[config.mk]
export PLATFORM = asap7
export DESIGN_NAME = event_serializer
export DESIGN_NICKNAME = d
export VERILOG_FILES = /design/src/rtl/proc_pkg.sv /design/src/rtl/event_fifo.sv /design/src/rtl/event_serializer.sv
export SDC_FILE = /design/constraint.sdc
export NUM_CORES = 1
export LEC_CHECK = 0
export ABC_CLOCK_PERIOD_IN_PS = 500
export BUFFER_PORTS_ARGS = -buffer_cell BUFx2_ASAP7_75t_R
export CAP_MARGIN = 10
export CORE_ASPECT_RATIO = 1.75
export CORE_MARGIN = 1
export CORE_UTILIZATION = 54
export CORNER = BC
export DETAILED_ROUTE_END_ITERATION = 6
export PLACE_DENSITY = 0.78
export REMOVE_ABC_BUFFERS = 1
export SLEW_MARGIN = 20
export SYNTH_ARGS = -nofsm -noshare
export SYNTH_HDL_FRONTEND = slang
export SYNTH_SLANG_ARGS = --single-unit
[constraint.sdc]
# times in ps, capacitances in fF
create_clock -name clk -period 500 [get_ports clk]
set_input_delay 0 -clock clk [delete_from_list [all_inputs] [get_ports clk]]
set_output_delay 0 -clock clk [all_outputs]
set_load 2 [all_outputs]
[src/rtl/proc_pkg.sv]
// Shared event codes, record layout and pending-slot type
// for the event serializer slice.
package proc_pkg;

  localparam logic [1:0] EV_NONE    = 2'b00;
  localparam logic [1:0] EV_CLASS_A = 2'b01;
  localparam logic [1:0] EV_CLASS_B = 2'b10;
  localparam logic [1:0] EV_BOTH    = 2'b11;

  localparam int CLASS_W = 2;
  localparam int UNIT_W  = 2;
  localparam int TS_W    = 4;
  localparam int REC_W   = CLASS_W + UNIT_W + TS_W;

  localparam int TS_LSB    = 0;
  localparam int UNIT_LSB  = TS_LSB + TS_W;
  localparam int CLASS_LSB = UNIT_LSB + UNIT_W;

  typedef struct packed {
    logic              v;
    logic [CLASS_W-1:0] cls;
    logic [TS_W-1:0]   ts;
  } slot_t;

  function automatic logic [REC_W-1:0] pack_rec(
    input logic [CLASS_W-1:0] cls,
    input logic [UNIT_W-1:0]  unit,
    input logic [TS_W-1:0]    ts
  );
    logic [REC_W-1:0] rec;
    rec = '0;
    rec[CLASS_LSB +: CLASS_W] = cls;
    rec[UNIT_LSB +: UNIT_W]   = unit;
    rec[TS_LSB +: TS_W]       = ts;
    return rec;
  endfunction

endpackage

[src/rtl/event_fifo.sv]
// Show-ahead record FIFO; rdata reads as zero while empty.
// Push on a full FIFO is ignored, so a simultaneous pop wins.
module event_fifo
  import proc_pkg::*;
#(
  parameter int DEPTH = 8,
  parameter int WIDTH = 8
) (
  input  logic             clk,
  input  logic             rst,
  input  logic             push,
  input  logic [WIDTH-1:0] wdata,
  input  logic             pop,
  output logic [WIDTH-1:0] rdata,
  output logic             full,
  output logic             empty,
  output logic [4:0]       level
);

  localparam int AW = $clog2(DEPTH);

  logic [WIDTH-1:0] mem [DEPTH];
  logic [AW-1:0]    wp;
  logic [AW-1:0]    rp;
  logic [4:0]       lvl;
  logic             do_push;
  logic             do_pop;

  assign full    = (lvl == 5'(DEPTH));
  assign empty   = (lvl == 5'd0);
  assign level   = lvl;
  assign do_push = push && !full;
  assign do_pop  = pop && !empty;
  assign rdata   = empty ? '0 : mem[rp];

  always_ff @(posedge clk) begin
    if (do_push) begin
      mem[wp] <= wdata;
    end
  end

  always_ff @(posedge clk) begin
    if (!rst) begin
      wp  <= '0;
      rp  <= '0;
      lvl <= '0;
    end else begin
      if (do_push) wp <= wp + 1'b1;
      if (do_pop)  rp <= rp + 1'b1;
      unique case ({do_push, do_pop})
        2'b10:   lvl <= lvl + 5'd1;
        2'b01:   lvl <= lvl - 5'd1;
        default: lvl <= lvl;
      endcase
    end
  end

endmodule

[src/rtl/event_serializer.sv]
// Per-unit pending slots, round-robin arbiter and drop counter
// feeding event_fifo. Timestamps: EVENT_SERIALIZER_TIMESTAMP_EN.
module event_serializer
  import proc_pkg::*;
#(
  parameter int NUM_UNITS  = 4,
  parameter int FIFO_DEPTH = 8
) (
  input  logic                   clk,
  input  logic                   rst,
  input  logic [2*NUM_UNITS-1:0] event_in_array,
  output logic [7:0]             out_data,
  output logic                   out_valid,
  input  logic                   out_ready,
  output logic [4:0]             fifo_level,
  output logic [7:0]             drop_count
);

  slot_t       slots   [NUM_UNITS];
  slot_t       slots_d [NUM_UNITS];
  logic [1:0]  rr_ptr;
  logic [3:0]  ts_now;
  logic        fifo_full;
  logic        fifo_empty;
  logic        gnt_found;
  logic [1:0]  gnt_idx;
  logic [2:0]  n_drop;
  logic [7:0]  push_rec;
  logic [8:0]  drop_sum;

`ifdef EVENT_SERIALIZER_TIMESTAMP_EN
  logic [15:0] ts_cnt;

  always_ff @(posedge clk) begin
    if (!rst) ts_cnt <= '0;
    else      ts_cnt <= ts_cnt + 16'd1;
  end

  assign ts_now = ts_cnt[3:0];
`else
  assign ts_now = 4'h0;
`endif

  // First valid slot at or after rr_ptr, only when the FIFO has room.
  always_comb begin
    gnt_found = 1'b0;
    gnt_idx   = '0;
    for (int k = 0; k < NUM_UNITS; k++) begin
      if (!fifo_full && !gnt_found &&
          slots[(int'(rr_ptr) + k) % NUM_UNITS].v) begin
        gnt_found = 1'b1;
        gnt_idx   = 2'((int'(rr_ptr) + k) % NUM_UNITS);
      end
    end
  end

  // A granted slot frees up in the same cycle, so a new event refills it.
  always_comb begin
    n_drop = '0;
    for (int j = 0; j < NUM_UNITS; j++) begin
      slots_d[j] = slots[j];
      if (gnt_found && gnt_idx == 2'(j)) slots_d[j].v = 1'b0;
      if (event_in_array[2*j +: 2] != EV_NONE) begin
        if (slots_d[j].v) begin
          n_drop = n_drop + 3'd1;
        end else begin
          slots_d[j].v   = 1'b1;
          slots_d[j].cls = event_in_array[2*j +: 2];
          slots_d[j].ts  = ts_now;
        end
      end
    end
  end

  assign push_rec = pack_rec(slots[gnt_idx].cls, gnt_idx,
                             slots[gnt_idx].ts);
  assign drop_sum = {1'b0, drop_count} + 9'(n_drop);

  always_ff @(posedge clk) begin
    if (!rst) begin
      for (int j = 0; j < NUM_UNITS; j++) slots[j] <= '0;
      rr_ptr     <= '0;
      drop_count <= '0;
    end else begin
      for (int j = 0; j < NUM_UNITS; j++) slots[j] <= slots_d[j];
      if (gnt_found) begin
        rr_ptr <= (gnt_idx == 2'(NUM_UNITS - 1)) ? 2'd0
                                                : gnt_idx + 2'd1;
      end
      drop_count <= drop_sum[8] ? 8'hFF : drop_sum[7:0];
    end
  end

  event_fifo #(
    .DEPTH (FIFO_DEPTH),
    .WIDTH (8)
  ) u_fifo (
    .clk   (clk),
    .rst   (rst),
    .push  (gnt_found),
    .wdata (push_rec),
    .pop   (out_ready),
    .rdata (out_data),
    .full  (fifo_full),
    .empty (fifo_empty),
    .level (fifo_level)
  );

  assign out_valid = !fifo_empty;

endmodule
[asap7_excerpts/config.mk]
# From asap7/config.mk (excerpt)
# The design's config.mk overrides what is set with ?=.
export DONT_USE_CELLS          = *x1p*_ASAP7* *xp*_ASAP7*
export DONT_USE_CELLS          += SDF* ICG*
export PLACE_DENSITY ?= 0.60
export MIN_ROUTING_LAYER       ?= M2
export MIN_CLK_ROUTING_LAYER   ?= M4
export MAX_ROUTING_LAYER       ?= M7
[asap7_excerpts/tech.lef]
# From asap7/lef/asap7_tech_1x_201209.lef (excerpt)
LAYER M1
  TYPE ROUTING ;
  DIRECTION VERTICAL ;
  PITCH 0.036 ;
  WIDTH 0.018 ;
END M1
LAYER M2
  TYPE ROUTING ;
  DIRECTION HORIZONTAL ;
  WIDTH 0.018 ;
  PITCH 0.045 0.036 ;
END M2
LAYER M3
  TYPE ROUTING ;
  DIRECTION VERTICAL ;
  PITCH 0.036 ;
  WIDTH 0.018 ;
END M3
LAYER M4
  TYPE ROUTING ;
  DIRECTION HORIZONTAL ;
  PITCH 0.048 ;
  WIDTH 0.024 ;
END M4
LAYER M5
  TYPE ROUTING ;
  DIRECTION VERTICAL ;
  PITCH 0.048 ;
  WIDTH 0.024 ;
END M5
LAYER M6
  TYPE ROUTING ;
  DIRECTION HORIZONTAL ;
  PITCH 0.064 ;
  WIDTH 0.032 ;
END M6
LAYER M7
  TYPE ROUTING ;
  DIRECTION VERTICAL ;
  PITCH 0.064 ;
  WIDTH 0.032 ;
  TYPE ROUTING ;
  DIRECTION VERTICAL ;
END M7
# From asap7/lef/asap7sc7p5t_28_R_1x_220121a.lef (excerpt)
SITE asap7sc7p5t
  CLASS CORE ;
  SIZE 0.054 BY 0.270 ;
END asap7sc7p5t
[asap7_excerpts/setRC.tcl]
# From asap7/setRC.tcl (excerpt)
# Resistance in kohm and capacitance in fF, per um of wire. Final timing uses extracted values instead.
set_layer_rc -layer M2 -resistance 4.62311E-02 -capacitance 1.84542E-01
set_layer_rc -layer M3 -resistance 3.63251E-02 -capacitance 1.53955E-01
set_layer_rc -layer M4 -resistance 2.03083E-02 -capacitance 1.89434E-01
set_layer_rc -layer M5 -resistance 1.93005E-02 -capacitance 1.71593E-01
set_layer_rc -layer M6 -resistance 1.18619E-02 -capacitance 1.76146E-01
set_layer_rc -layer M7 -resistance 1.25311E-02 -capacitance 1.47030E-01
set_wire_rc -signal -resistance 3.23151E-02 -capacitance 1.73323E-01
set_wire_rc -clock -resistance 5.13971E-02 -capacitance 1.44549E-01
[asap7_excerpts/cells.lib]
/* An excerpt, not the whole library; the values are those that the flow read. It holds, for a
   selection of cell families, the type with the most instances after synthesis of run 1. Some cells
   of the worst setup path after layout of run 1 are included. Some of that path's arcs have their
   delay table, with only the index points near the path's slews and loads. Where several tables fit
   an arc's edges, the slowest sets its delay; tables that set no delay on this path are left out.
   All files have the units and conditions of the first. Everything else is left out. */
/* asap7/lib/NLDM/asap7sc7p5t_AO_RVT_FF_nldm_211120.lib.gz */
library (asap7sc7p5t_AO_RVT_FF_nldm_211120) {
  delay_model : table_lookup;
  capacitive_load_unit (1,ff);
  leakage_power_unit : "1pW";
  time_unit : "1ps";
  voltage_unit : "1V";
  nom_temperature : 0;
  nom_voltage : 0.77;
  operating_conditions (PVT_0P77V_0C) {
    process : 1;
    temperature : 0;
    voltage : 0.77;
  }
  lu_table_template (delay_template_7x7_x1) {
    variable_1 : input_net_transition;
    variable_2 : total_output_net_capacitance;
  }
  cell (AO21x1_ASAP7_75t_R) {
    area : 0.08748;
    leakage_power () {
      value : 82.0151;
    }
    pin (Y) {
      direction : output;
      function : "(A1 * A2) + (B)";
      max_capacitance : 46.08;
    }
    pin (A1) {
      direction : input;
      capacitance : 0.620008;
    }
    pin (A2) {
      direction : input;
      capacitance : 0.634173;
    }
    pin (B) {
      direction : input;
      capacitance : 0.634463;
    }
  }
  cell (AO21x2_ASAP7_75t_R) {
    area : 0.10206;
    pin (Y) {
      direction : output;
      function : "(A1 * A2) + (B)";
      max_capacitance : 92.16;
      timing () {
        related_pin : "A2";
        timing_sense : positive_unate;
        timing_type : combinational;
        cell_fall (delay_template_7x7_x1) {
          index_1 ("5, 10");
          index_2 ("2.88, 5.76, 11.52");
          values ( \
            "19.2061, 23.3113, 30.533", \
            "20.5338, 24.6547, 31.8668" \
          );
        }
      }
    }
    pin (A1) {
      direction : input;
      capacitance : 0.619635;
    }
    pin (A2) {
      direction : input;
      capacitance : 0.635558;
    }
    pin (B) {
      direction : input;
      capacitance : 0.635811;
    }
  }
}
/* asap7/lib/NLDM/asap7sc7p5t_INVBUF_RVT_FF_nldm_220122.lib.gz */
library (asap7sc7p5t_INVBUF_RVT_FF_nldm_211120) {
  lu_table_template (delay_template_7x7_x1) {
    variable_1 : input_net_transition;
    variable_2 : total_output_net_capacitance;
  }
  cell (BUFx4f_ASAP7_75t_R) {
    area : 0.11664;
    pin (Y) {
      direction : output;
      function : "A";
      max_capacitance : 184.32;
      timing () {
        related_pin : "A";
        timing_sense : positive_unate;
        timing_type : combinational;
        cell_rise (delay_template_7x7_x1) {
          index_1 ("10, 20, 40");
          index_2 ("11.52, 23.04");
          values ( \
            "20.2855, 28.1012", \
            "22.9114, 30.6994", \
            "26.6022, 34.4183" \
          );
        }
      }
    }
    pin (A) {
      direction : input;
      capacitance : 1.08995;
    }
  }
  cell (INVx1_ASAP7_75t_R) {
    area : 0.04374;
    leakage_power () {
      value : 32.6162;
    }
    pin (Y) {
      direction : output;
      function : "!A";
      max_capacitance : 46.08;
    }
    pin (A) {
      direction : input;
      capacitance : 0.683716;
    }
  }
}
/* asap7/lib/NLDM/asap7sc7p5t_OA_RVT_FF_nldm_211120.lib.gz */
library (asap7sc7p5t_OA_RVT_FF_nldm_211120) {
  cell (OA21x2_ASAP7_75t_R) {
    area : 0.10206;
    leakage_power () {
      value : 118.393;
    }
    pin (Y) {
      direction : output;
      function : "(A1 * B) + (A2 * B)";
      max_capacitance : 92.16;
    }
    pin (A1) {
      direction : input;
      capacitance : 0.618357;
    }
    pin (A2) {
      direction : input;
      capacitance : 0.64849;
    }
    pin (B) {
      direction : input;
      capacitance : 0.636321;
    }
  }
}
/* asap7/lib/NLDM/asap7sc7p5t_SIMPLE_RVT_FF_nldm_211120.lib.gz */
library (asap7sc7p5t_SIMPLE_RVT_FF_nldm_250407) {
  lu_table_template (delay_template_7x7) {
    variable_1 : input_net_transition;
    variable_2 : total_output_net_capacitance;
  }
  cell (AND2x2_ASAP7_75t_R) {
    area : 0.08748;
    pin (Y) {
      direction : output;
      function : "(A * B)";
      max_capacitance : 92.16;
      timing () {
        related_pin : "A";
        timing_sense : positive_unate;
        timing_type : combinational;
        cell_fall (delay_template_7x7) {
          index_1 ("10, 20, 40");
          index_2 ("1.44, 2.88");
          values ( \
            "16.4898, 18.7461", \
            "19.8157, 22.0731", \
            "25.0816, 27.4386" \
          );
        }
      }
    }
    pin (A) {
      direction : input;
      capacitance : 0.565527;
    }
    pin (B) {
      direction : input;
      capacitance : 0.577011;
    }
  }
  cell (FAx1_ASAP7_75t_R) {
    area : 0.20412;
    pin (CON) {
      direction : output;
      function : "(!A * !B) + (!A * !CI) + (!B * !CI)";
      max_capacitance : 46.08;
    }
    pin (SN) {
      direction : output;
      function : "(A * B * !CI) + (A * !B * CI) + (!A * B * CI) + (!A * !B * !CI)";
      max_capacitance : 46.08;
      timing () {
        related_pin : "CI";
        timing_sense : positive_unate;
        timing_type : combinational;
        when : "(A * !B)";
        cell_rise (delay_template_7x7) {
          index_1 ("5, 10");
          index_2 ("0.72, 1.44, 2.88");
          values ( \
            "25.2989, 34.1257, 51.5621", \
            "26.6817, 35.5693, 53.0608" \
          );
        }
      }
    }
    pin (A) {
      direction : input;
      capacitance : 2.04328;
    }
    pin (B) {
      direction : input;
      capacitance : 2.24198;
    }
    pin (CI) {
      direction : input;
      capacitance : 1.65129;
    }
  }
  cell (NAND2x1_ASAP7_75t_R) {
    area : 0.08748;
    cell_leakage_power : 73.0228;
    leakage_power () {
      value : 73.0228;
    }
    pin (Y) {
      direction : output;
      function : "(!A) + (!B)";
      max_capacitance : 46.08;
      timing () {
        related_pin : "B";
        timing_sense : negative_unate;
        timing_type : combinational;
        cell_fall (delay_template_7x7) {
          index_1 ("20, 40, 80");
          index_2 ("0.72, 1.44");
          values ( \
            "7.52647, 9.95867", \
            "9.01385, 12.2779", \
            "10.4924, 14.7092" \
          );
        }
      }
    }
    pin (A) {
      direction : input;
      capacitance : 1.07898;
    }
    pin (B) {
      direction : input;
      capacitance : 1.08055;
    }
  }
  cell (NOR2x1_ASAP7_75t_R) {
    area : 0.08748;
    pin (Y) {
      direction : output;
      function : "(!A * !B)";
      max_capacitance : 46.08;
      timing () {
        related_pin : "B";
        timing_sense : negative_unate;
        timing_type : combinational;
        cell_rise (delay_template_7x7) {
          index_1 ("10, 20, 40");
          index_2 ("1.44, 2.88, 5.76");
          values ( \
            "9.4301, 13.2457, 20.7021", \
            "11.9025, 16.3684, 23.8618", \
            "15.1058, 20.9371, 30.0901" \
          );
        }
      }
    }
    pin (A) {
      direction : input;
      capacitance : 1.08944;
    }
    pin (B) {
      direction : input;
      capacitance : 1.10419;
    }
  }
  cell (OR2x2_ASAP7_75t_R) {
    area : 0.08748;
    pin (Y) {
      direction : output;
      function : "(A) + (B)";
      max_capacitance : 92.16;
      timing () {
        related_pin : "A";
        timing_sense : positive_unate;
        timing_type : combinational;
        cell_rise (delay_template_7x7) {
          index_1 ("20, 40, 80");
          index_2 ("1.44, 2.88");
          values ( \
            "18.7859, 21.135", \
            "23.0483, 25.4439", \
            "28.7377, 31.2608" \
          );
        }
      }
    }
    pin (A) {
      direction : input;
      capacitance : 0.574119;
    }
    pin (B) {
      direction : input;
      capacitance : 0.572042;
    }
  }
}
/* asap7/lib/NLDM/asap7sc7p5t_SEQ_RVT_FF_nldm_220123.lib */
library (asap7sc7p5t_SEQ_RVT_FF_nldm_220123) {
  cell (DFFHQNx1_ASAP7_75t_R) {
    area : 0.2916;
    leakage_power () {
      value : 150.698;
    }
    pin (QN) {
      direction : output;
      function : "IQN";
      max_capacitance : 46.08;
    }
    pin (CLK) {
      direction : input;
      capacitance : 0.52201;
    }
    pin (D) {
      direction : input;
      capacitance : 0.62135;
    }
    ff (IQN,IQNN) {
      clocked_on : "CLK";
      next_state : "!D";
    }
  }
}
* Use of the excerpt's cells after synthesis of run 1
Instances and area:
- DFFHQNx1 | number 70, area of all instances 20.412 µm²
- INVx1 | number 61, area of all instances 2.668 µm²
- NAND2x1 | number 58, area of all instances 5.074 µm²
- OA21x2 | number 43, area of all instances 4.389 µm²
- AO21x1 | number 25, area of all instances 2.187 µm²
- AND2x2 | number 17, area of all instances 1.487 µm²
- NOR2x1 | number 15, area of all instances 1.312 µm²
- OR2x2 | number 9, area of all instances 0.787 µm²
- FAx1 | number 5, area of all instances 1.021 µm²
- BUFx4f | number 1, area of all instances 0.117 µm²
- AO21x2 | number 1, area of all instances 0.102 µm²
- other types (30) | number 144, area of all instances 15.965 µm²
- all cells | number 449, area of all instances 55.521 µm²

* Slew, load and delay along the final worst setup path of run 1
With extracted wires. A load is pins plus wire; the timer also models wire resistance, so a delay can differ from the table's value at that load.
Start of the path: kind flip-flop to flip-flop, clock arrival at the launching flip-flop 45.9 ps
Arc by arc:
- DFFHQNx1 | arc CLK -> QN, edge in and out rise -> rise, wire delay to the input 0.0 ps, slew at the input 16.2 ps, load 1.13 fF, cell delay 38.8 ps, output arrival 84.7 ps
- BUFx4f | arc A -> Y, edge in and out rise -> rise, wire delay to the input 0.1 ps, slew at the input 15.1 ps, load 14.13 fF, cell delay 21.9 ps, output arrival 106.7 ps
- NAND2x1 | arc B -> Y, edge in and out rise -> fall, wire delay to the input 3.2 ps, slew at the input 27.8 ps, load 1.38 fF, cell delay 10.6 ps, output arrival 120.5 ps
- OA211x2 | arc B -> Y, edge in and out fall -> fall, wire delay to the input 0.2 ps, slew at the input 13.8 ps, load 2.94 fF, cell delay 31.2 ps, output arrival 151.9 ps
- OR2x2 | arc B -> Y, edge in and out fall -> fall, wire delay to the input 0.3 ps, slew at the input 15.1 ps, load 0.79 fF, cell delay 18.2 ps, output arrival 170.3 ps
- AO32x1 | arc A2 -> Y, edge in and out fall -> fall, wire delay to the input 0.1 ps, slew at the input 6.4 ps, load 2.29 fF, cell delay 25.2 ps, output arrival 195.6 ps
- AO22x2 | arc B1 -> Y, edge in and out fall -> fall, wire delay to the input 0.4 ps, slew at the input 16.7 ps, load 1.80 fF, cell delay 22.9 ps, output arrival 218.9 ps
- AO21x2 | arc A2 -> Y, edge in and out fall -> fall, wire delay to the input 0.2 ps, slew at the input 9.5 ps, load 3.54 fF, cell delay 21.2 ps, output arrival 240.4 ps
- INVx1 | arc A -> Y, edge in and out fall -> rise, wire delay to the input 0.2 ps, slew at the input 13.8 ps, load 1.25 fF, cell delay 9.1 ps, output arrival 249.7 ps
- AND2x2 | arc A -> Y, edge in and out rise -> rise, wire delay to the input 0.1 ps, slew at the input 11.3 ps, load 1.76 fF, cell delay 16.4 ps, output arrival 266.1 ps
- FAx1 | arc CI -> SN, edge in and out rise -> rise, wire delay to the input 0.1 ps, slew at the input 9.4 ps, load 2.19 fF, cell delay 44.3 ps, output arrival 310.5 ps
- INVx1 | arc A -> Y, edge in and out rise -> fall, wire delay to the input 0.2 ps, slew at the input 49.3 ps, load 1.81 fF, cell delay 15.4 ps, output arrival 326.0 ps
- AND2x2 | arc A -> Y, edge in and out fall -> fall, wire delay to the input 0.1 ps, slew at the input 20.0 ps, load 2.56 fF, cell delay 21.4 ps, output arrival 347.6 ps
- OR3x2 | arc B -> Y, edge in and out fall -> fall, wire delay to the input 0.2 ps, slew at the input 11.0 ps, load 2.08 fF, cell delay 26.4 ps, output arrival 374.3 ps
- FAx1 | arc A -> CON, edge in and out fall -> rise, wire delay to the input 0.1 ps, slew at the input 12.0 ps, load 3.06 fF, cell delay 28.0 ps, output arrival 402.4 ps
- FAx1 | arc A -> CON, edge in and out rise -> fall, wire delay to the input 0.3 ps, slew at the input 50.7 ps, load 1.50 fF, cell delay 22.0 ps, output arrival 424.7 ps
- OR2x2 | arc A -> Y, edge in and out fall -> fall, wire delay to the input 0.1 ps, slew at the input 29.4 ps, load 2.51 fF, cell delay 23.4 ps, output arrival 448.2 ps
- NOR2x1 | arc B -> Y, edge in and out fall -> rise, wire delay to the input 0.1 ps, slew at the input 11.2 ps, load 3.06 fF, cell delay 14.0 ps, output arrival 462.4 ps
- OR2x2 | arc A -> Y, edge in and out rise -> rise, wire delay to the input 0.2 ps, slew at the input 22.3 ps, load 1.38 fF, cell delay 19.2 ps, output arrival 481.7 ps
- OR4x1 | arc C -> Y, edge in and out rise -> rise, wire delay to the input 0.1 ps, slew at the input 7.9 ps, load 0.72 fF, cell delay 11.9 ps, output arrival 493.6 ps
- AND5x1 | arc D -> Y, edge in and out rise -> rise, wire delay to the input 0.1 ps, slew at the input 7.8 ps, load 0.67 fF, cell delay 29.3 ps, output arrival 523.0 ps
At the end point: arrival time 523.0 ps, required time 536.3 ps, setup slack 13.3 ps

==> impl_metrics.toml, run 1 <==
[layout]
fillCellCount = 558
final_common_cell = "DFFHQNx1"
nets = 520
num_antenna_cells = 0
final_util_pct = 62.9
instances_no_fill = 606
synthToLayoutAreaGrowth_pct = 14.2
drive_above_1_share_pct = 40.4
fin_area_um2 = 63.4
final_cell_mix = "DFFHQNx1, INVx1, BUFx2"

[worst_setup_path]
crit_fanout = 16
critical_path.cell_chain = "BUFx4f > NAND2x1 > OA211x2 > OR2x2 > AO32x1 > AO22x2 > AO21x2 > INVx1 > AND2x2 > FAx1 > INVx1 > AND2x2 > OR3x2 > FAx1 > FAx1 > OR2x2 > NOR2x1 > OR2x2 > OR4x1 > AND5x1"
critical-path-slowest-cell = "FAx1"
crit_type = "flop to flop"
slowest_delay_ps = 44
critical_path_required_ps = 536
startpoint_type = "flop"
cp.arrival_ps = 523
end_kind = "flop"

[floorplan]
core.rowCount = 49
dieHeight_um = 15.4
start_util_pct = 55.1
fp.dieArea_um2 = 149
die_w_um = 9.66
core_um2 = 101
io_pins = 33

[global_route]
grt_max_degree = 33
grt_overflow = 0
grt_pass1_wl_um = 1630
grt_pass1_vias = 3771
grtUsageTotal_pct = 8.59

[sta]
worst_slew_pin_slew_ps = 132
hold_viol = 0
fin_ws_ps = 13.3
slew_violations = 0
setup_tns_ps = 0
post-route-period-util_pct = 97.3
fin_crit_ps = 487
setup_viol = 0
slew_headroom_pct = 58.9
hold_slack_ps = 1.22
fmax_mhz = 2050
fin_worst_skew_ps = 2.99

[detailed_routing]
drtPass1Iterations = 2
wl_per_cell_um = 1.60
vias = 3753
drt-total-wl_um = 972
vias_per_cell = 6.19
drc = 0
drtAntennaViolNets = 0
drt_iter0_drc = 52

[placement]
place_ws_ps = 3.17
postPlaceCellArea_um2 = 58.5
place_hpwl_um = 738
portBuffers = 28
placed_cells = 557
gp_congestion = 0.569

[cts]
ctsHtreeMaxLevel = 3
cts_buffers = 9
clkTransAtPathRegs_ps = 17
cts_tree = "done"
clk_latency_ps = 47
cts_max_path_buffers = 2
numClockSinks = 70
clock-root-buffer = "BUFx4"

[yosys]
synth_cells = 449
ys_seq_area_share_pct = 36.8
async_flop_share_pct = 0
synth.distinct_cells = 41
synth_area_um2 = 55.5
ys_ff_latch = 70
avgSynthCellArea_um2 = 0.124
synth_flop_cell = "DFFHQNx1"
yosysWarnings = 1

[pwr]
vdd_drop_max_v = 0.00450
total_power_mw = 1.34
p_leak_nw = 39.5
p_per_area_mw_per_mm2 = 21200

[outcome]
status = "completed"

[run]
cap_violations = 0

[hold_path]
holdCritPathClass = "input pin to flop"
-- power by group --
| part | leakage (nW) | switching (mW) | internal [mW] |
|---|---|---|---|
| clock | 2.04 | 0.0747 | 0.121 |
| sequential | 10.6 | 0.0716 | 0.352 |
| combinational | 26.8 | 0.345 | 0.379 |
| total | 39.5 | 0.492 | 0.852 |
-- final timing paths --
kind	startpoint	depth (start not counted)	endpoint	slack, ps
setup reg to reg	rr_ptr[1]$_SDFFE_PN0P_	20	drop_count[6]$_SDFF_PN0_	13
hold / removal	event_in_array[7]	5	slots[3][6]$_SDFF_PN0_	1
setup / recovery	rr_ptr[1]$_SDFFE_PN0P_	20	drop_count[6]$_SDFF_PN0_	13
hold reg to reg	drop_count[7]$_SDFF_PN0_	1	drop_count[7]$_SDFF_PN0_	42
-- state kept, by name, indices dropped and copies added (netlist names), named ones only --
| signal | count |
|---|---|
| u_fifo.mem | 32 |
| slots | 12 |
| drop_count | 8 |
| u_fifo.level | 5 |
| u_fifo.rp | 3 |
| u_fifo.wp | 3 |
| rr_ptr | 2 |
-- cells in the mapped netlist, types with 2 or more instances --
library cell / number / area, µm²
AND2x2: 17 / 1.49
AND3x1: 7 / 0.612
AND4x1: 2 / 0.204
AO21x1: 25 / 2.19
AO32x1: 7 / 0.816
AOI21x1: 9 / 1.05
BUFx2: 21 / 1.53
BUFx3: 2 / 0.175
BUFx6f: 3 / 0.437
DFFHQNx1: 70 / 20.4
FAx1: 5 / 1.02
INVx1: 61 / 2.67
NAND2x1: 58 / 5.07
NOR2x1: 15 / 1.31
OA211x2: 29 / 3.38
OA21x2: 43 / 4.39
OAI21x1: 5 / 0.583
OR2x2: 9 / 0.787
OR3x1: 22 / 1.92
OR3x2: 5 / 0.510
OR4x1: 7 / 0.714
XNOR2x2: 6 / 0.962
XOR2x2: 3 / 0.481
-- worst max-delay path, delay by kind of cell (launching register included) --
family | cells | cell delay [ps]
buffers and inverters | 3 | 46
AO/OA/AOI/OAI | 4 | 101
flip-flops | 1 | 39
AND/OR/NAND/NOR | 10 | 191
adder cells (fa/ha/maj) | 3 | 94
-- per-layer routing --
layer	global-route usage (%)	wire, µm	share of wire [%]	vias to the layer above
M7	0	0	0	-
M6	0	0	0	0
M5	3.42	35	3.6	0
M4	2.44	55	5.7	38
M3	20.1	571	59	137
M2	15.1	310	32	1997
M1	-	-	-	1581
-- logic make-up after synthesis --
group / after synthesis / synth area share, %
flip-flops: 70 / 36.8
AND/OR/NAND/NOR: 146 / 24.0
adder cells (fa/ha/maj): 5 / 1.84
buffers and inverters: 92 / 10.0
AO/OA/AOI/OAI: 124 / 24.1
other: 1 / 0.0788
XOR/XNOR: 11 / 3.23
-- layout make-up --
type | instances | area, µm² | area share [%]
Tie cell | 4 | 0.175 | 0.276
Multi-Input combinational cell | 286 | 29.5 | 46.5
Sequential cell | 70 | 20.4 | 32.2
Timing Repair Buffer | 70 | 5.29 | 8.35
Clock buffer | 15 | 2.33 | 3.68
Tap cell | 98 | 2.86 | 4.51
Inverter | 63 | 2.83 | 4.46
-- repair_timing --
action | 4_1_cts | 5_1_grt
endpoints found under the hold margin | 27 | 0
endpoints found under the setup margin | 0 | 1
setup buffers | 0 | 3
hold buffers | 31 | 0
gates resized for setup | 0 | 1
(Power assumes the default switching activity.)
==> run 2: changes to the inputs <==
Settings changed: CORE_UTILIZATION 54 to 56, PLACE_DENSITY 0.78 to 0.79, SYNTH_HIERARCHICAL set to 1, SYNTH_MINIMUM_KEEP_SIZE set to 0.
==> impl_metrics.toml, run 2 <==
[floorplan]
core.rowCount = 58
core_um2 = 140
dieHeight_um = 17.8
die_w_um = 11.0
start_util_pct = 57.0
io_pins = 33
fp.dieArea_um2 = 196

[sta]
slew_headroom_pct = 32.5
post-route-period-util_pct = 94.7
hold_viol = 0
fin_ws_ps = 26.7
setup_tns_ps = 0
rsz0062_at_grt = "no"
fmax_mhz = 2110
setup_viol = 0
worst_slew_pin_slew_ps = 216
fin_worst_skew_ps = 3.87
slew_violations = 0
fin_crit_ps = 473

[outcome]
status = "completed"

[detailed_routing]
drtPass1Iterations = 4
wl_per_cell_um = 1.74
vias = 5628
vias_per_cell = 6.52
drt-total-wl_um = 1500
drtAntennaViolNets = 0
drt_iter0_drc = 162
drc = 0

[layout]
largest_reg_flops = 64
final_cell_mix = "DFFHQNx1, INVx1, NAND2x1"
final_common_cell = "DFFHQNx1"
largestRegisters = "u_fifo/mem x64, slots x12, drop_count x8"
num_antenna_cells = 0
nets = 757
synthToLayoutAreaGrowth_pct = 12.5
fillCellCount = 765
drive_above_1_share_pct = 30.0
regMostFlops = "u_fifo/mem"

[yosys]
yosysWarnings = 33
yosysMostFrequentCell = "DFFHQNx1"
yosys-top-cells-area = "DFFHQNx1, NAND2x1, AO21x1"
ys_seq_area_share_pct = 37.2
synth_flop_cell = "DFFHQNx1"
yosys.area.top_type = "DFFHQNx1"
synth_cells = 660
async_flop_share_pct = 0
synth.distinct_cells = 41
avgSynthCellArea_um2 = 0.121
synth_top_area_share_pct = 37.2
ys_top_cells_by_count = "DFFHQNx1, INVx1, NAND2x1"
ys_ff_latch = 102
synth_area_um2 = 80.0

[worst_setup_path]
reg2reg_depth = 20
cp-startpoint = "rr_ptr[1]$_SDFFE_PN0P_"
rrSetupSlack_ps = 27
crit_type = "flop to flop"
r2r_start = "rr_ptr[1]$_SDFFE_PN0P_"
critPathCapture = "drop_count[6]$_SDFF_PN0_"
startpoint_type = "flop"
end_kind = "flop"
cp.depth = 20
crit_buf_inv = 7
cpMostUsedCell = "BUFx3"
critical_path.cell_chain = "BUFx3 > INVx4 > AND3x1 > OR4x2 > OA211x2 > OA22x2 > INVx4 > AO21x1 > INVx1 > OA21x2 > FAx1 > BUFx3 > BUFx3 > XNOR2x2 > NAND2x1 > FAx1 > INVx1 > MAJx2 > OR3x1 > OA211x2"
crit_fanout = 7
slowest_delay_ps = 52
critical_path_required_ps = 550
cp.arrival_ps = 523
critical-path-slowest-cell = "DFFHQNx1"
reg2reg_to = "drop_count[6]$_SDFF_PN0_"
cp_top_family = "compound AO/OA/AOI/OAI gates"

[cts]
clkTransAtPathRegs_ps = 23
cts_max_path_buffers = 2
ctsHtreeMaxLevel = 3
cts_buffers = 9
cts_tree = "done"
clock-root-buffer = "BUFx4"
numClockSinks = 102
clk_latency_ps = 50

[placement]
portBuffers = 32
place_ws_ps = -2.02
gp_congestion = 0.528
place_hpwl_um = 1060

[global_route]
grtUsageTotal_pct = 9.41
grt_max_degree = 65
grt_overflow = 0
grt_pass1_vias = 5542
grt_pass1_wl_um = 2470

[hold_path]
holdCritPathClass = "input pin to flop"

[pwr]
p_leak_nw = 55.2
p_per_area_mw_per_mm2 = 20800
vdd_drop_max_v = 0.00553

[run]
cap_violations = 0
-- run 2: changes by cell type in the layout (fill, tap and decap cells not counted), sizes merged, moves of 6 or more --
cell / before / now
AND3: 7 / 64
AO21: 26 / 64
AO32: 7 / 1
DFFHQN: 70 / 102
INV: 63 / 98
NAND2: 59 / 76
OA21: 43 / 31
OA211: 29 / 45
OR3: 27 / 37
TIELO: 4 / 32
-- run 2: worst min-delay path, cell delays in order --
cell and delay, ps:
BUFx2 10, BUFx2 33, AND3x1 19
-- run 2: worst min-delay path by stage --
stage / from / to / cells past startpoint / slack, ps
2_1_floorplan: rst / flop / 1 / -0.5
5_1_grt: rst / u_fifo/wp[2]$_SDFFE_PN0P_ / 3 / 0.9
6_report: rst / u_fifo/wp[2]$_SDFFE_PN0P_ / 3 / 1
4_1_cts: rst / u_fifo/wp[2]$_SDFFE_PN0P_ / 3 / 0.2
3_3_place_gp: event_in_array[2] / slots[1][4]$_SDFFE_PN0P_ / 3 / 22
3_5_place_dp: event_in_array[3] / slots[1][5]$_SDFFE_PN0P_ / 3 / 23
-- run 2: cell families after synthesis --
kind of cell | Yosys count | synth area share, %
xor+xnor | 8 | 1.60
other cells | 1 | 0.0547
buf+inv | 132 | 9.21
flops | 102 | 37.2
fa+ha+maj | 5 | 1.19
compound gates | 175 | 24.0
simple gates | 237 | 26.8
-- run 2: routing by layer --
layer / global-route usage, % / vias up / wire (µm)
M1: - / 2351 / -
M2: 18.1 / 3023 / 517
M3: 22.6 / 231 / 869
M4: 2.08 / 23 / 88
M5: 2.15 / 0 / 25
M6: 0 / 0 / 0
M7: 0 / - / 0
-- run 2: what timing repair did --
action,4_1_cts,5_1_grt
setup buffers,0,2
hold endpoints to repair,32,0
setup endpoints to repair,0,6
gates resized for setup,0,0
hold buffers,32,0
-- run 2: final cells by class --
type	count	area, µm²	area share (%)
clock inverter	3	0.554	0.616
multi-input combinational	425	42.8	47.6
inverter	96	4.34	4.83
timing repair buffer	76	5.72	6.35
tap	116	3.38	3.76
clock buffer	13	1.98	2.20
sequential	102	29.8	33.1
tie	32	1.40	1.56
-- run 2: power by group --
part / switching [mW] / internal [mW]
registers: 0.102 / 0.517
logic: 0.527 / 0.499
clock network: 0.113 / 0.110
-- run 2: stage by stage --
stage	area (µm²)	utilization (%)	hold WS, ps	std cells	total power [mW]
2_1_floorplan	78.3	-	-0.538	655	1.47
3_3_place_gp	84.9	60.5	22.2	813	1.61
3_5_place_dp	84.9	60.5	22.6	813	1.63
4_1_cts	89.8	63.9	0.189	861	1.85
5_1_grt	89.9	64.1	0.867	863	1.93
6_report	89.9	64.1	1.44	863	1.87
==> run 3: changes to the inputs <==
Settings changed: CORE_MARGIN 1 to 0.5, CORE_UTILIZATION 56 to 54, PLACE_DENSITY 0.79 to 0.78, SYNTH_HIERARCHICAL 1 to unset, SYNTH_MINIMUM_KEEP_SIZE 0 to unset.
==> impl_metrics.toml, run 3 (synthesis gave the netlist of run 1 again) <==
[worst_setup_path]
cp.arrival_ps = 522
critical-path-slowest-cell = "FAx1"
critical_path_required_ps = 538
crit_buf_inv = 3
slowest_delay_ps = 47
startpoint_type = "flop"
end_kind = "flop"
crit_fanout = 16
crit_type = "flop to flop"
cp_top_family = "simple AND/OR/NAND/NOR gates"
critical_path.cell_chain = "BUFx4f > NAND2x1 > OA211x2 > OR2x2 > AO32x1 > AO22x2 > AO21x2 > INVx1 > AND2x2 > FAx1 > INVx1 > AND2x2 > OR3x2 > FAx1 > FAx1 > OR2x2 > NOR2x1 > OR2x2 > OR4x1 > AND5x1"

[sta]
post-route-period-util_pct = 96.8
hold_slack_ps = 2.12
fmax_mhz = 2070
slew_headroom_pct = 60.5
hold_viol = 0
slew_violations = 0
fin_ws_ps = 16.0
setup_tns_ps = 0
rsz0062_at_grt = "no"
fin_crit_ps = 484
setup_viol = 0
fin_worst_skew_ps = 2.77
worst_slew_pin_slew_ps = 126

[detailed_routing]
drtAntennaViolNets = 0
drtPass1Iterations = 3
drt_iter0_drc = 79
wl_per_cell_um = 1.60
vias_per_cell = 6.23
drc = 0
drt-total-wl_um = 973
vias = 3788

[floorplan]
die_w_um = 8.66
core.rowCount = 49
io_pins = 33
fp.dieArea_um2 = 125
start_util_pct = 55.1
core_um2 = 101
dieHeight_um = 14.4

[placement]
place_ws_ps = 6.31
gp_congestion = 0.576
portBuffers = 28
place_hpwl_um = 732

[pwr]
total_power_mw = 1.32
p_per_area_mw_per_mm2 = 20900
vdd_drop_max_v = 0.00504
p_leak_nw = 39.3

[layout]
final_common_cell = "DFFHQNx1"
largest_reg_flops = 32
fillCellCount = 554
num_antenna_cells = 0
largestRegisters = "u_fifo.mem x32, slots x12, drop_count x8"
final_util_pct = 62.8
final_cell_mix = "DFFHQNx1, INVx1, BUFx2"
synthToLayoutAreaGrowth_pct = 13.9
nets = 521
regMostFlops = "u_fifo.mem"
drive_above_1_share_pct = 40.8

[cts]
clock-root-buffer = "BUFx4"
clkTransAtPathRegs_ps = 16
cts_max_path_buffers = 2
numClockSinks = 70
ctsHtreeMaxLevel = 3
cts_tree = "done"
cts_buffers = 9
clk_latency_ps = 46

[global_route]
grtUsageTotal_pct = 10.2
grt_pass1_wl_um = 1650
grt_pass1_vias = 3815
grt_overflow = 0
grt_max_degree = 33

[run]
cap_violations = 0

[outcome]
status = "completed"

[hold_path]
holdCritPathClass = "input pin to flop"
-- run 3: cell type report --
cell class / instances / area (µm²) / share of cell area [%]
inverters: 63 / 2.83 / 4.47
flip-flops and latches: 70 / 20.4 / 32.3
repair buffers: 71 / 5.38 / 8.51
tie cells: 4 / 0.175 / 0.277
multi-input cells: 286 / 29.5 / 46.7
well taps: 98 / 2.86 / 4.52
clock buffers: 15 / 1.97 / 3.11
clock inverters: 1 / 0.0729 / 0.115
-- run 3: path summary, 6_finish.rpt --
path | startpoint | endpoint | slack, ps | cells past startpoint
max | rr_ptr[1]$_SDFFE_PN0P_ | drop_count[6]$_SDFF_PN0_ | 16 | 20
min | out_ready | u_fifo.rp[1]$_SDFFE_PN0P_ | 2 | 4
max reg2reg | rr_ptr[1]$_SDFFE_PN0P_ | drop_count[6]$_SDFF_PN0_ | 16 | 20
min reg2reg | drop_count[7]$_SDFF_PN0_ | drop_count[7]$_SDFF_PN0_ | 43 | 1
-- run 3: stage by stage --
stage / std cells / area [µm²]
global placement: 557 / 58.5
CTS: 604 / 62.8
finish: 608 / 63.2
floorplan: 423 / 52.9
detailed placement: 557 / 58.5
global route: 608 / 63.2
-- run 3: timing repair --
| item | in CTS | in global routing |
|---|---|---|
| setup buffers | 0 | 4 |
| hold endpoints to repair | 26 | 0 |
| hold buffers | 31 | 0 |
| resized for setup | 0 | 2 |
| endpoints found under the setup margin | 0 | 1 |
-- run 3: layer usage --
| metal | routed length [µm] | global-route usage (%) | part of all wire (%) |
|---|---|---|---|
| M2 | 317 | 17.9 | 33 |
| M3 | 577 | 24.7 | 59 |
| M4 | 50 | 2.42 | 5.1 |
| M5 | 28 | 3.67 | 2.9 |
| M6 | 0 | 0 | 0 |
| M7 | 0 | 0 | 0 |
-- run 3: power breakdown --
part	internal, mW	switching [mW]	total, mW
Sequential	0.352	0.0724	0.424
Clock	0.0984	0.0742	0.173
Combinational	0.379	0.345	0.724
-- run 3: tightest hold or removal path: cells and delay by family --
kind / cells / cell delay [ps]
AOI/OAI and AO/OA: 1 / 10
and+or+nand+nor: 2 / 37
buffers and inverters: 1 / 12
